--- src/rtl/if_stage.sv ---
`default_nettype none
// ============================================================================
// Module   : if_stage
// Purpose  : MIPS fetch stage with IF/ID register; optional IF_PERF_CNT_EN
//            macro adds fetch/bubble counters.
// Revision : 1.0
// ============================================================================
module if_stage #(
  parameter logic [31:0] RESET_PC  = 32'h0000_0000,
  parameter logic [31:0] HALT_WORD = 32'hFFFF_FFFF,
  parameter logic [31:0] NOP_WORD  = 32'h0000_0000
) (
  input  logic        clk_i,
  input  logic        rst_i,
  input  logic        stall_i,
  input  logic        flush_i,
  input  logic        branch_taken_i,
  input  logic [31:0] branch_target_i,
  input  logic        jump_i,
  input  logic [25:0] jump_index_i,
  output logic [31:0] imem_addr_o,
  input  logic [31:0] imem_data_i,
  output logic [31:0] pc_o,
  output logic [31:0] if_id_instr_o,
  output logic [31:0] if_id_pc4_o,
  output logic        if_id_valid_o,
  output logic [5:0]  instr_op_o,
  output logic        halted_o
`ifdef IF_PERF_CNT_EN
  ,
  output logic [31:0] fetch_cnt_o,
  output logic [31:0] bubble_cnt_o
`endif
);

  typedef enum logic [1:0] {
    ST_BOOT = 2'd0,
    ST_RUN  = 2'd1,
    ST_HALT = 2'd2
  } state_t;

  state_t      state_q, state_d;
  logic [31:0] pc_q, pc_d;
  logic [31:0] instr_q, instr_d;
  logic [31:0] pc4_q, pc4_d;
  logic        valid_q, valid_d;

  logic [31:0] pc_plus4;
  logic [31:0] branch_pc;
  logic [31:0] jump_pc;
  logic        bubble;
  logic        fetch;

  assign pc_plus4  = pc_q + 32'd4;
  assign branch_pc = {branch_target_i[31:2], 2'b00};
  assign jump_pc   = {pc4_q[31:28], jump_index_i, 2'b00};

  always_comb begin
    state_d = state_q;
    pc_d    = pc_q;
    instr_d = instr_q;
    pc4_d   = pc4_q;
    valid_d = valid_q;
    bubble  = 1'b0;
    fetch   = 1'b0;

    case (state_q)
      ST_BOOT: begin
        state_d = ST_RUN;
        bubble  = 1'b1;
      end
      ST_RUN: begin
        if (branch_taken_i) begin
          pc_d   = branch_pc;
          bubble = 1'b1;
        end else if (jump_i) begin
          pc_d   = jump_pc;
          bubble = 1'b1;
        end else if (stall_i) begin
          bubble = flush_i;
        end else if (imem_data_i == HALT_WORD) begin
          // The halt word never reaches ID; PC parks on it.
          state_d = ST_HALT;
          bubble  = 1'b1;
        end else begin
          pc_d   = pc_plus4;
          bubble = flush_i;
          fetch  = ~flush_i;
        end
      end
      ST_HALT: begin
        bubble = 1'b1;
        if (branch_taken_i) begin
          state_d = ST_RUN;
          pc_d    = branch_pc;
        end
      end
      default: begin
        state_d = ST_BOOT;
        bubble  = 1'b1;
      end
    endcase

    if (bubble) begin
      instr_d = NOP_WORD;
      pc4_d   = 32'd0;
      valid_d = 1'b0;
    end else if (fetch) begin
      instr_d = imem_data_i;
      pc4_d   = pc_plus4;
      valid_d = 1'b1;
    end
  end

  always_ff @(posedge clk_i) begin
    if (!rst_i) begin
      state_q <= ST_BOOT;
      pc_q    <= RESET_PC;
      instr_q <= NOP_WORD;
      pc4_q   <= 32'd0;
      valid_q <= 1'b0;
    end else begin
      state_q <= state_d;
      pc_q    <= pc_d;
      instr_q <= instr_d;
      pc4_q   <= pc4_d;
      valid_q <= valid_d;
    end
  end

`ifdef IF_PERF_CNT_EN
  logic [31:0] fetch_cnt_q, fetch_cnt_d;
  logic [31:0] bubble_cnt_q, bubble_cnt_d;

  always_comb begin
    fetch_cnt_d  = fetch_cnt_q + {31'd0, fetch};
    bubble_cnt_d = bubble_cnt_q + {31'd0, (bubble && (state_q != ST_BOOT))};
  end

  always_ff @(posedge clk_i) begin
    if (!rst_i) begin
      fetch_cnt_q  <= 32'd0;
      bubble_cnt_q <= 32'd0;
    end else begin
      fetch_cnt_q  <= fetch_cnt_d;
      bubble_cnt_q <= bubble_cnt_d;
    end
  end

  assign fetch_cnt_o  = fetch_cnt_q;
  assign bubble_cnt_o = bubble_cnt_q;
`endif

  assign imem_addr_o   = pc_q;
  assign pc_o          = pc_q;
  assign if_id_instr_o = instr_q;
  assign if_id_pc4_o   = pc4_q;
  assign if_id_valid_o = valid_q;
  assign instr_op_o    = instr_q[31:26];
  assign halted_o      = (state_q == ST_HALT);

endmodule
`default_nettype wire

--- config.mk ---
export PLATFORM = asap7
export DESIGN_NAME = if_stage
export DESIGN_NICKNAME = d
export VERILOG_FILES = /design/src/rtl/if_stage.sv
export SDC_FILE = /design/constraint.sdc
export NUM_CORES = 1
export LEC_CHECK = 0
export BUFFER_PORTS_ARGS = -buffer_cell BUFx4_ASAP7_75t_R
export CAP_MARGIN = 5
export CORE_UTILIZATION = 52
export CORNER = TC
export CTS_BUF_LIST = BUFx4_ASAP7_75t_R BUFx8_ASAP7_75t_R
export CTS_CLUSTER_SIZE = 40
export DETAILED_ROUTE_END_ITERATION = 12
export PLACE_DENSITY_LB_ADDON = 0.15
export SLEW_MARGIN = 20
export SYNTH_ARGS = -nofsm -noshare
export SYNTH_HDL_FRONTEND = slang
export SYNTH_SLANG_ARGS = --single-unit
--- constraint.sdc ---
# times in ps, capacitances in fF
create_clock -name clk_i -period 474 [get_ports clk_i]
set_input_delay 47.4 -clock clk_i [delete_from_list [all_inputs] [get_ports clk_i]]
set_output_delay 47.4 -clock clk_i [all_outputs]
set_load 1 [all_outputs]
---- Yosys cells after proc, flatten, opt, wreduce, memory -nomap -nowiden ----
Index checks and enable logic that the tools add are counted.
storage, ports and cells
  flip-flop bits (word level) ............. 99
  bits of input ports ..................... 96
  output and inout port bits .............. 136
  word-level logic and storage cells ...... 45
operators by class
  add/subtract/negate cells ............... 1
  eq/ne operators ......................... 10
  multiplexer cells ....................... 22
  bitwise operators ....................... 2
  reduce and logical (&&, ||, !) cells .... 5
operators with widths
  operator               count
  $mux 32                5
  $pmux 32 s2            1
  $add 32x3->32 const B  1
  $eq 32x32->1 const B   1
  $mux 1                 10
  $mux 2                 5
  $ne 2x2->1 const B     5
  $ne 4x4->1 const B     2
  $pmux 2 s3             1
  $reduce_and 5->1       1
  $reduce_and 4->1       1
  $eq 2x1->1 const B     1
  $eq 2x2->1 const B     1
  $logic_not 2->1        1
  $not 1->1              2
  $reduce_bool 2->1      1
  $reduce_or 2->1        1

---- Logic depth before layout (Yosys ltp) ----
Gate-level depths: netlist (run 1).
  depth after elaboration ................. 7
  depth in mapped cells ................... 9
  mapped depth without buffers ............ 6

---- Worst setup path before layout (run 1) ----
OpenSTA, ideal clock, no wires.
  path type ............................... flip-flop to flip-flop
  from .................................... register pc_q[6] (netlist: imem_addr_o[6])
  to ...................................... register pc_q[31] (netlist: imem_addr_o[31])
  library setup time ...................... 6.8 ps
  arrival ................................. 338.3 ps
  required time ........................... 467.2 ps
  setup slack ............................. 128.9 ps
  cell stages (with the launch flop) ...... 9
  buffers on the path ..................... 2
  period minus slack after synthesis ...... 345.1 ps
  cells stage by stage .................... DFFHQNx1 OR5x1 BUFx6f OR4x1 BUFx6f OR5x1 AND3x1 OR4x1 OA211x2
between the ends
  word-level cells in the longest chain between the ends .. 6
ends and longest elaborated chain
  what                    line  source
  start, declared         43    logic [31:0] pc_q, pc_d;
  start signal, assigned  124   pc_q <= pc_d;
  $add 32x3->32           54    assign pc_plus4 = pc_q + 32'd4;
  $mux 32                 81    end else if (imem_data_i == HALT_WORD) begin
  $mux 32                 79    end else if (stall_i) begin
  $mux 32                 76    end else if (jump_i) begin
  $mux 32                 73    if (branch_taken_i) begin
  $pmux 32 s2             67    case (state_q)
Every way passes these cells. The select of a mux whose other input is x is not followed.
A chain may end at the register's enable or synchronous reset.

---- Worst setup path in the final report (run 1) ----
  from .................................... register pc_q[6] (netlist: imem_addr_o[6])
  to ...................................... register pc_q[22] (netlist: imem_addr_o[22])
The elaborated chain is that of the path after synthesis.

==> results.toml, run 1 <==
[outcome]
outcome = "completed"

[grt]
grt_util_all_layers_pct = 11.9
grt_pass1_wl_um = 3210
grt_pass1_vias = 6442
grt_max_degree = 64
grt_overflow_total = 0

[synth]
yosys-top-cells-count = "101 x INVx1, 95 x DFFHQNx1, 87 x BUFx2"
synth_xor_area_share_pct = 2.86
postSynthCellCount = 650
async_flop_share_pct = 0
yosysWarningCount = 1
synthAdderAreaFrac_pct = 0
synth_compound_area_share_pct = 28.5
synth-seq-area-share_pct = 34.8
synth.area.top_cells = "DFFHQNx1 35%, OA211x2 9.4%, BUFx2 8.0%"
synthDistinctLibCells = 34
synth_comb_area_leader = "compound AO/OA/AOI/OAI gates"
yosysTopAreaCell = "DFFHQNx1"
syn-cell-area_um2 = 79.6
synth_flop_cell = "DFFHQNx1"
synth.most_common_cell = "INVx1"
yosysTopAreaCellShare_pct = 34.8
yosys.area_share.simple_pct = 19.6
syn_area_per_cell_um2 = 0.122
ys_ff_latch = 95

[detailed_routing]
vias = 6693
wl_um = 2040
avgViaCountPerCell = 7.41
drc_errors = 0
drtIter0Drc = 179
avgRoutedWirePerCell_um = 2.26
ant_nets = 0
dr.pass1.iters = 4

[die]
coreArea_um2 = 150
row_count = 45
dieArea_um2 = 206
die_w_um = 14.4
io_pins = 232
start_util_pct = 53.2
die_y_um = 14.4

[timing]
setup_ws_ps = 92.4
finalCritPeriodShare_pct = 80.5
slew_viol_final = 0
hold_viol = 0
whs_ps = 17.6
skew_ps = 4.44
setup_violations = 0
setup_tns_ps = 0
rsz0062_at_grt = "false"
worst_slew_pin_slew_ps = 226
maxSlewHeadroom_pct = 29.5
min_period_ps = 382
max_freq_mhz = 2620

[clock_network]
clockBufferDepth = 2
numCtsBuffers = 9
hold_buffers = 0
cts.repair.resized = 0
clk_latency_ps = 66
h-tree-depth = 3
cts.clk_slew.worst_paths_ps = 29
cts-root-buf = "BUFx4"
tritoncts = "built"
postCtsSetupBuffers = 0
cts_num_sinks = 95

[final_layout]
fill_cells = 830
drive_gt1_share_pct = 45.6
n_antenna_cell = 0
fin_nets = 904
syn_to_final_growth_pct = 26.8

[worst_setup_path]
crit_arrival_ps = 435
required_ps = 527
r2r_slack_ps = 92
reg2reg_to = "imem_addr_o[22]"
crit_fanout = 9
start_kind = "flop"
ff2ff_path_depth = 6
r2r_start = "imem_addr_o[6]"
critPathKind = "reg2reg"
critPathCaptureType = "flop"

[min_path]
hp-class = "in2reg"
hold_depth = 2
hold_start = "imem_data_i[18]"
min_to = "if_id_instr_o[18]"

[place]
place_hpwl_um = 1540
place.gp.congestion = 0.597
io_buffers = 223
pre_cts_slack_ps = 77.7

[power]
leakage_nw = 97.3
power_density_nw_per_um2 = 4890
peakVddDrop_mv = 1.78

[job]
max_cap_violations = 0
[area by class of cell]
cell class / instances / area [um^2] / share of cell area [%]
multi-input combinational: 362 / 40.6 / 40.2
clock buffer: 10 / 1.09 / 1.08
clock inverter: 6 / 0.423 / 0.419
inverter: 101 / 4.42 / 4.38
sequential: 95 / 27.7 / 27.4
tie: 6 / 0.262 / 0.260
tap: 90 / 2.62 / 2.60
timing repair buffer: 233 / 23.8 / 23.6
[cells by family after synthesis]
| logic type | count (synthesis) |
|---|---|
| AO/OA/AOI/OAI | 180 |
| AND/OR/NAND/NOR | 168 |
| flip-flops | 95 |
| XOR/XNOR | 14 |
| other | 1 |
| buffers and inverters | 192 |
[power by group]
part / leakage [nW] / switching, mW / internal, mW
Combinational: 74.5 / 0.0475 / 0.0642
Clock: 1.75 / 0.0815 / 0.0461
Sequential: 21.0 / 0.00995 / 0.244
[registers in the layout, indices dropped and copies added (netlist names)]
signal / flops
if_id_valid_o: 1
if_id_pc4_o: 30
if_id_instr_o: 32
state_q: 2
imem_addr_o: 30
[layer usage]
metal	wire, um	up-vias	track usage [%]
M2	740	3478	26.4
M1	-	2519	-
M6	0	0	0
M3	935	541	22.8
M4	225	155	3.58
M5	143	0	5.65
M7	0	-	0
[metrics by stage]
step                      instance area [um^2]  util [%]  total power [mW]  cells
after floorplan                           79.8         -             0.331    655
after global placement                    99.3      66.4             0.374    886
after detailed placement                  99.4      66.5             0.376    887
after CTS                                  101      67.5             0.495    903
after global routing                       101      67.5             0.507    903
final                                      101      67.5             0.494    903
[worst max-delay path by stage]
stage / from / to / slack [ps]
3_5_place_dp: imem_data_i[6] / if_id_pc4_o[10] / 78
5_1_grt: imem_addr_o[6] / imem_addr_o[22] / 84
2_1_floorplan: imem_addr_o[6] / imem_addr_o[31] / 129
4_1_cts: imem_addr_o[6] / imem_addr_o[22] / 96
6_report: imem_addr_o[6] / imem_addr_o[22] / 92
3_3_place_gp: imem_data_i[6] / if_id_pc4_o[11] / 78
[worst max-delay path, cell delays in order (launching register included)]
cell and delay (ps):
DFFHQNx1 69, OR5x1 81, OR3x1 69, OR4x1 65, OAI21x1 24, AO221x1 30
AO32x1 26
[cells in the final DEF, fill, tap and decap left out, types with 2 or more instances in the layout]
| master | n |
|---|---|
| INVx3 | 2 |
| OA211x2 | 64 |
| AOI211x1 | 2 |
| TIELOx1 | 6 |
| AO21x1 | 24 |
| OR5x1 | 8 |
| AOI21x1 | 7 |
| INVx2 | 3 |
| DFFHQNx1 | 95 |
| NOR2x1 | 16 |
| AO221x1 | 9 |
| AND3x1 | 20 |
| NOR3x1 | 3 |
| AND2x2 | 9 |
| BUFx4 | 232 |
| AOI221x1 | 24 |
| XNOR2x1 | 2 |
| OR3x1 | 17 |
| XNOR2x2 | 12 |
| BUFx3 | 8 |
| AND5x1 | 5 |
| NAND2x1 | 61 |
| AO32x1 | 7 |
| OR4x1 | 14 |
| OAI21x1 | 13 |
| AND4x1 | 4 |
| OA22x2 | 2 |
| OAI22x1 | 2 |
| OA21x2 | 23 |
| AO22x1 | 2 |
| OR2x2 | 9 |
| INVx1 | 101 |
Power figures use the tool's default switching activity.
==> inputs of run 2 (changes only) <==
--- a/config.mk
+++ b/config.mk
@@ -5,9 +5,10 @@
 export SDC_FILE = /design/constraint.sdc
 export NUM_CORES = 1
 export LEC_CHECK = 0
+export ABC_AREA = 1
 export BUFFER_PORTS_ARGS = -buffer_cell BUFx4_ASAP7_75t_R
 export CAP_MARGIN = 5
-export CORE_UTILIZATION = 52
+export CORE_UTILIZATION = 54
 export CORNER = TC
 export CTS_BUF_LIST = BUFx4_ASAP7_75t_R BUFx8_ASAP7_75t_R
 export CTS_CLUSTER_SIZE = 40
==> constraint.sdc (replaced) <==
# times in ps, capacitances in fF
create_clock -name clk_i -period 370 [get_ports clk_i]
set_input_delay 37 -clock clk_i [delete_from_list [all_inputs] [get_ports clk_i]]
set_output_delay 37 -clock clk_i [all_outputs]
set_load 1 [all_outputs]
==> results.toml, run 2 <==
[outcome]
outcome = "completed"

[synth]
yosysTopAreaCell = "DFFHQNx1"
yosys-top-cells-count = "125 x INVx1, 117 x NAND2x1, 110 x OAI21x1"
async_flop_share_pct = 0
syn_area_per_cell_um2 = 0.116
postSynthCellCount = 819
synth.area.top_cells = "DFFHQNx1 29%, OAI21x1 14%, AOI21x1 13%"
synth.most_common_cell = "INVx1"
ys_ff_latch = 95
synth_flop_cell = "DFFHQNx1"
synth-seq-area-share_pct = 29.3
syn-cell-area_um2 = 94.7
synthDistinctLibCells = 28
yosysTopAreaCellShare_pct = 29.3
yosysWarningCount = 1

[clock_network]
cts_num_sinks = 95
cts.clk_slew.worst_paths_ps = 29
numCtsBuffers = 9
hold_buffers = 31
cts.repair.resized = 0
cts-root-buf = "BUFx4"
clk_latency_ps = 66
postCtsSetupBuffers = 0
h-tree-depth = 3
tritoncts = "built"
clockBufferDepth = 2

[grt]
grt_pass1_vias = 6981
grt_max_degree = 49
grt_util_all_layers_pct = 11.1
busiest_layer = "M2"
grt_overflow_total = 0
grt_pass1_wl_um = 3310
m2_usage_pct = 24.0
grtUsagem4_pct = 3.81
grt_use_m3_pct = 21.9

[detailed_routing]
avgRoutedWirePerCell_um = 1.84
drc_errors = 0
drtIter0Drc = 167
dr.pass1.iters = 4
avgViaCountPerCell = 6.36
vias = 7124
wl_um = 2060
ant_nets = 0

[worst_setup_path]
crit_arrival_ps = 378
start_kind = "flop"
critPathCaptureType = "flop"
path_buf_inv = 3
crit_fanout = 22
startpoint = "state_q[1]"
max_stage_delay_ps = 71
cp_slowest_cell = "DFFHQNx1"
path_cells = "INVx3 > NOR2x2 > AND2x4 > INVx3 > NOR2x2 > NAND2x2 > INVx2 > NAND2x1 > AND3x1"
critPathTopFamily = "simple AND/OR/NAND/NOR gates"
critPathKind = "reg2reg"
required_ps = 423
r2r_start = "state_q[1]"

[die]
row_count = 48
coreArea_um2 = 171
die_w_um = 15.2
io_pins = 232
die_y_um = 15.2
start_util_pct = 55.5
dieArea_um2 = 232

[timing]
slew_viol_final = 0
rsz0062_at_grt = "false"
hold_viol = 0
max_freq_mhz = 3080
setup_violations = 0
whs_ps = 11.8
worst_slew_pin_slew_ps = 166
finalCritPeriodShare_pct = 87.7
skew_ps = 4.73
min_period_ps = 325
maxSlewHeadroom_pct = 48.2
setup_tns_ps = 0

[final_layout]
fin_nets = 1116
n_antenna_cell = 0
syn_to_final_growth_pct = 25.0
fill_cells = 975
final_cell_mix = "233 x BUFx4, 123 x INVx1, 117 x NAND2x1"
drive_gt1_share_pct = 32.8
largest_reg_flops = 32
mostFrequentLayoutCell = "BUFx4"
finish.instance_area_um2 = 118

[power]
switching_share_pct = 31.8
finalPower_mw = 0.677
leakage_nw = 107
combPwrFrac_pct = 27.2
peakVddDrop_mv = 2.06
p_switching_mw = 0.215
pwr-share-seq_pct = 48.9
p_int_mw = 0.461
power_density_nw_per_um2 = 5720
clkPwrFrac_pct = 23.9

[place]
place_hpwl_um = 1660
placed_area_um2 = 114
io_buffers = 223
place.gp.congestion = 0.575

[min_path]
hold_start = "stall_i"
hp-class = "in2reg"

[job]
max_cap_violations = 0
## run 2: layout make-up
type	instances	area, um^2	share of cell area (%)
multi-input combinational	509	53.6	45.2
clock inverter	5	0.612	0.517
sequential	95	27.7	23.4
inverter	130	5.82	4.92
tap	96	2.80	2.37
clock buffer	10	1.02	0.862
tie	6	0.262	0.222
timing repair buffer	269	26.6	22.5
## run 2: worst reg2reg max path, stage by stage (launching register included)
cell,delay [ps]
DFFHQNx1,71
INVx3,19
NOR2x2,14
AND2x4,25
INVx3,11
NOR2x2,15
NAND2x2,35
INVx2,65
NAND2x1,30
AND3x1,28
## run 2: worst paths after layout
kind	depth (start not counted)	slack (ps)	end
max	9	45	if_id_pc4_o[18]
min	3	12	if_id_valid_o
max reg2reg	9	45	if_id_pc4_o[18]
min reg2reg	1	52	if_id_instr_o[0]
## run 2: power by group through the flow
stage / combinational, mW / sequential, mW / clock, mW
after detailed placement: 0.178 / 0.344 / 0
after global routing: 0.193 / 0.332 / 0.172
after global placement: 0.177 / 0.344 / 0
final: 0.184 / 0.331 / 0.162
after floorplan: 0.120 / 0.341 / 0
after CTS: 0.184 / 0.331 / 0.162
## run 2: routing by layer
metal	routed length, um	up-vias
M1	-	2914
M6	0	0
M5	129	0
M7	0	-
M3	969	401
M4	213	140
M2	750	3669
## run 2: per-stage QoR
stage	setup WS [ps]	utilization (%)	std cells
6_report	45.4	69.3	1120
5_1_grt	28.0	69.3	1120
4_1_cts	43.3	69.2	1118
3_5_place_dp	39.9	66.9	1072
3_3_place_gp	43.1	66.9	1072
2_1_floorplan	93.3	-	824
## run 2: logic make-up after synthesis
| logic type | after synthesis | synth area share, % |
|---|---|---|
| and+or+nand+nor | 239 | 23.6 |
| other | 1 | 0.0462 |
| DFF | 95 | 29.3 |
| xor gates and xnor gates | 13 | 2.20 |
| buffers and inverters | 214 | 14.1 |
| AOI/OAI and AO/OA | 257 | 30.8 |
==> inputs of run 3 (changes only) <==
--- a/config.mk
+++ b/config.mk
@@ -13,7 +13,7 @@
 export CTS_BUF_LIST = BUFx4_ASAP7_75t_R BUFx8_ASAP7_75t_R
 export CTS_CLUSTER_SIZE = 40
 export DETAILED_ROUTE_END_ITERATION = 12
-export PLACE_DENSITY_LB_ADDON = 0.15
+export PLACE_DENSITY_LB_ADDON = 0.05
 export SLEW_MARGIN = 20
 export SYNTH_ARGS = -nofsm -noshare
 export SYNTH_HDL_FRONTEND = slang
==> results.toml, run 3 (synthesis results as in run 2) <==
[detailed_routing]
routed-wl-m4_um = 211
drtIter0Drc = 89
avgViaCountPerCell = 6.41
dr_wl_m3_um = 1030
wl_um = 2110
ant_nets = 0
avgRoutedWirePerCell_um = 1.87
wirelength_m2_um = 758
drc_errors = 0
dr.pass1.iters = 4
vias = 7200

[timing]
max_freq_mhz = 3230
setup_tns_ps = 0
skew_ps = 5.21
worst_slew_pin_slew_ps = 174
maxSlewHeadroom_pct = 45.5
hold_viol = 0
setup_violations = 0
finalCritPeriodShare_pct = 83.6
min_period_ps = 309
whs_ps = 11.8
slew_viol_final = 0
rsz0062_at_grt = "false"

[final_layout]
final_core_util_pct = 69.6
final_cell_mix = "233 x BUFx4, 123 x INVx1, 117 x NAND2x1"
drive_gt1_share_pct = 33.0
syn_to_final_growth_pct = 25.5
mostFrequentLayoutCell = "BUFx4"
n_antenna_cell = 0
largest_reg_flops = 32
fin_nets = 1118

[die]
row_count = 48
dieArea_um2 = 232
start_util_pct = 55.5
coreArea_um2 = 171
die_y_um = 15.2
die_w_um = 15.2
io_pins = 232

[worst_setup_path]
required_ps = 425
max_stage_delay_ps = 78
r2r_slack_ps = 61
critPathKind = "reg2reg"
r2r_start = "imem_addr_o[3]"
critPathTopFamily = "simple AND/OR/NAND/NOR gates"
path_buf_inv = 1
cp_slowest_cell = "DFFHQNx1"
reg2reg_to = "imem_addr_o[31]"
crit_fanout = 5
path_cells = "NOR2x2 > NAND2x2 > NOR2x2 > NAND2x2 > NOR2x1 > XOR2x2 > AOI21x1 > OAI21x1 > INVx2"
critPathCaptureType = "flop"
crit_arrival_ps = 364
ff2ff_path_depth = 9
start_kind = "flop"

[outcome]
outcome = "completed"

[power]
leakage_nw = 108
power_density_nw_per_um2 = 5750
finalPower_mw = 0.683
peakVddDrop_mv = 2.22

[clock_network]
cts_num_sinks = 95
clk_latency_ps = 67
cts-root-buf = "BUFx4"
tritoncts = "built"
clockBufferDepth = 2
postCtsSetupBuffers = 0
numCtsBuffers = 9
h-tree-depth = 3
cts.clk_slew.worst_paths_ps = 30

[min_path]
hold_depth = 3
hp-class = "in2reg"
min_to = "if_id_valid_o"
hold_start = "stall_i"

[job]
max_cap_violations = 0

[place]
place_hpwl_um = 1740
io_buffers = 223
place.gp.congestion = 0.593

[grt]
grt_pass1_wl_um = 3330
grt_pass1_vias = 7110
grt_overflow_total = 0
grt_util_all_layers_pct = 11.2
grt_max_degree = 63
## run 3: changes by cell type in the layout (fill, tap and decap cells not counted)
cell	delta
CKINVDCx5p33	+1
BUFx6f	-1
INVx3	+2
INVx2	-1
INVx4	-1
BUFx3	+3
## run 3: per-stage QoR
step,worst slack (ps),area (um^2),cells
global route,48.5,119,1123
detailed placement,65.7,114,1074
CTS,62.1,119,1123
finish,60.8,119,1123
floorplan,93.3,94.9,824
global placement,67.7,114,1074
## run 3: tightest hold or removal path: stages
cell and delay, ps:
BUFx4 20, INVx1 12, OA21x2 25
## run 3: worst max-delay path by stage
stage,startpoint,to,cells past startpoint
after floorplan,state_q[1],if_id_instr_o[10],10
after global placement,imem_data_i[20],imem_addr_o[25],11
after detailed placement,imem_addr_o[3],imem_addr_o[31],9
after CTS,imem_addr_o[3],imem_addr_o[31],9
after global routing,state_q[1],if_id_instr_o[17],10
final,imem_addr_o[3],imem_addr_o[31],9
## run 3: cell type report
type	count	area (um^2)
tie	6	0.262
multi-input combinational	509	53.6
sequential	95	27.7
timing repair buffer	271	26.7
inverter	130	5.82
tap	96	2.80
fill	951	52.0
clock buffer	10	1.02
clock inverter	6	0.933
## run 3: where the power goes
group / internal, mW / switching [mW] / total, mW / leakage [nW]
logic: 0.0922 / 0.0928 / 0.185 / 84.7
clock network: 0.0571 / 0.110 / 0.167 / 1.78
registers: 0.315 / 0.0165 / 0.331 / 21.0
total: 0.464 / 0.219 / 0.683 / 108
## run 3: per-layer routing
layer / part of all wire [%] / global-route usage, %
M2: 36 / 24.4
M3: 49 / 22.7
M4: 10 / 3.26
M5: 5.1 / 3.97
M6: 0 / 0
M7: 0 / 0
## run 3: timing repair
item	4_1_cts	5_1_grt
setup endpoints to repair	0	0
gates resized for setup	0	0
hold endpoints to repair	34	0
hold buffers	33	0
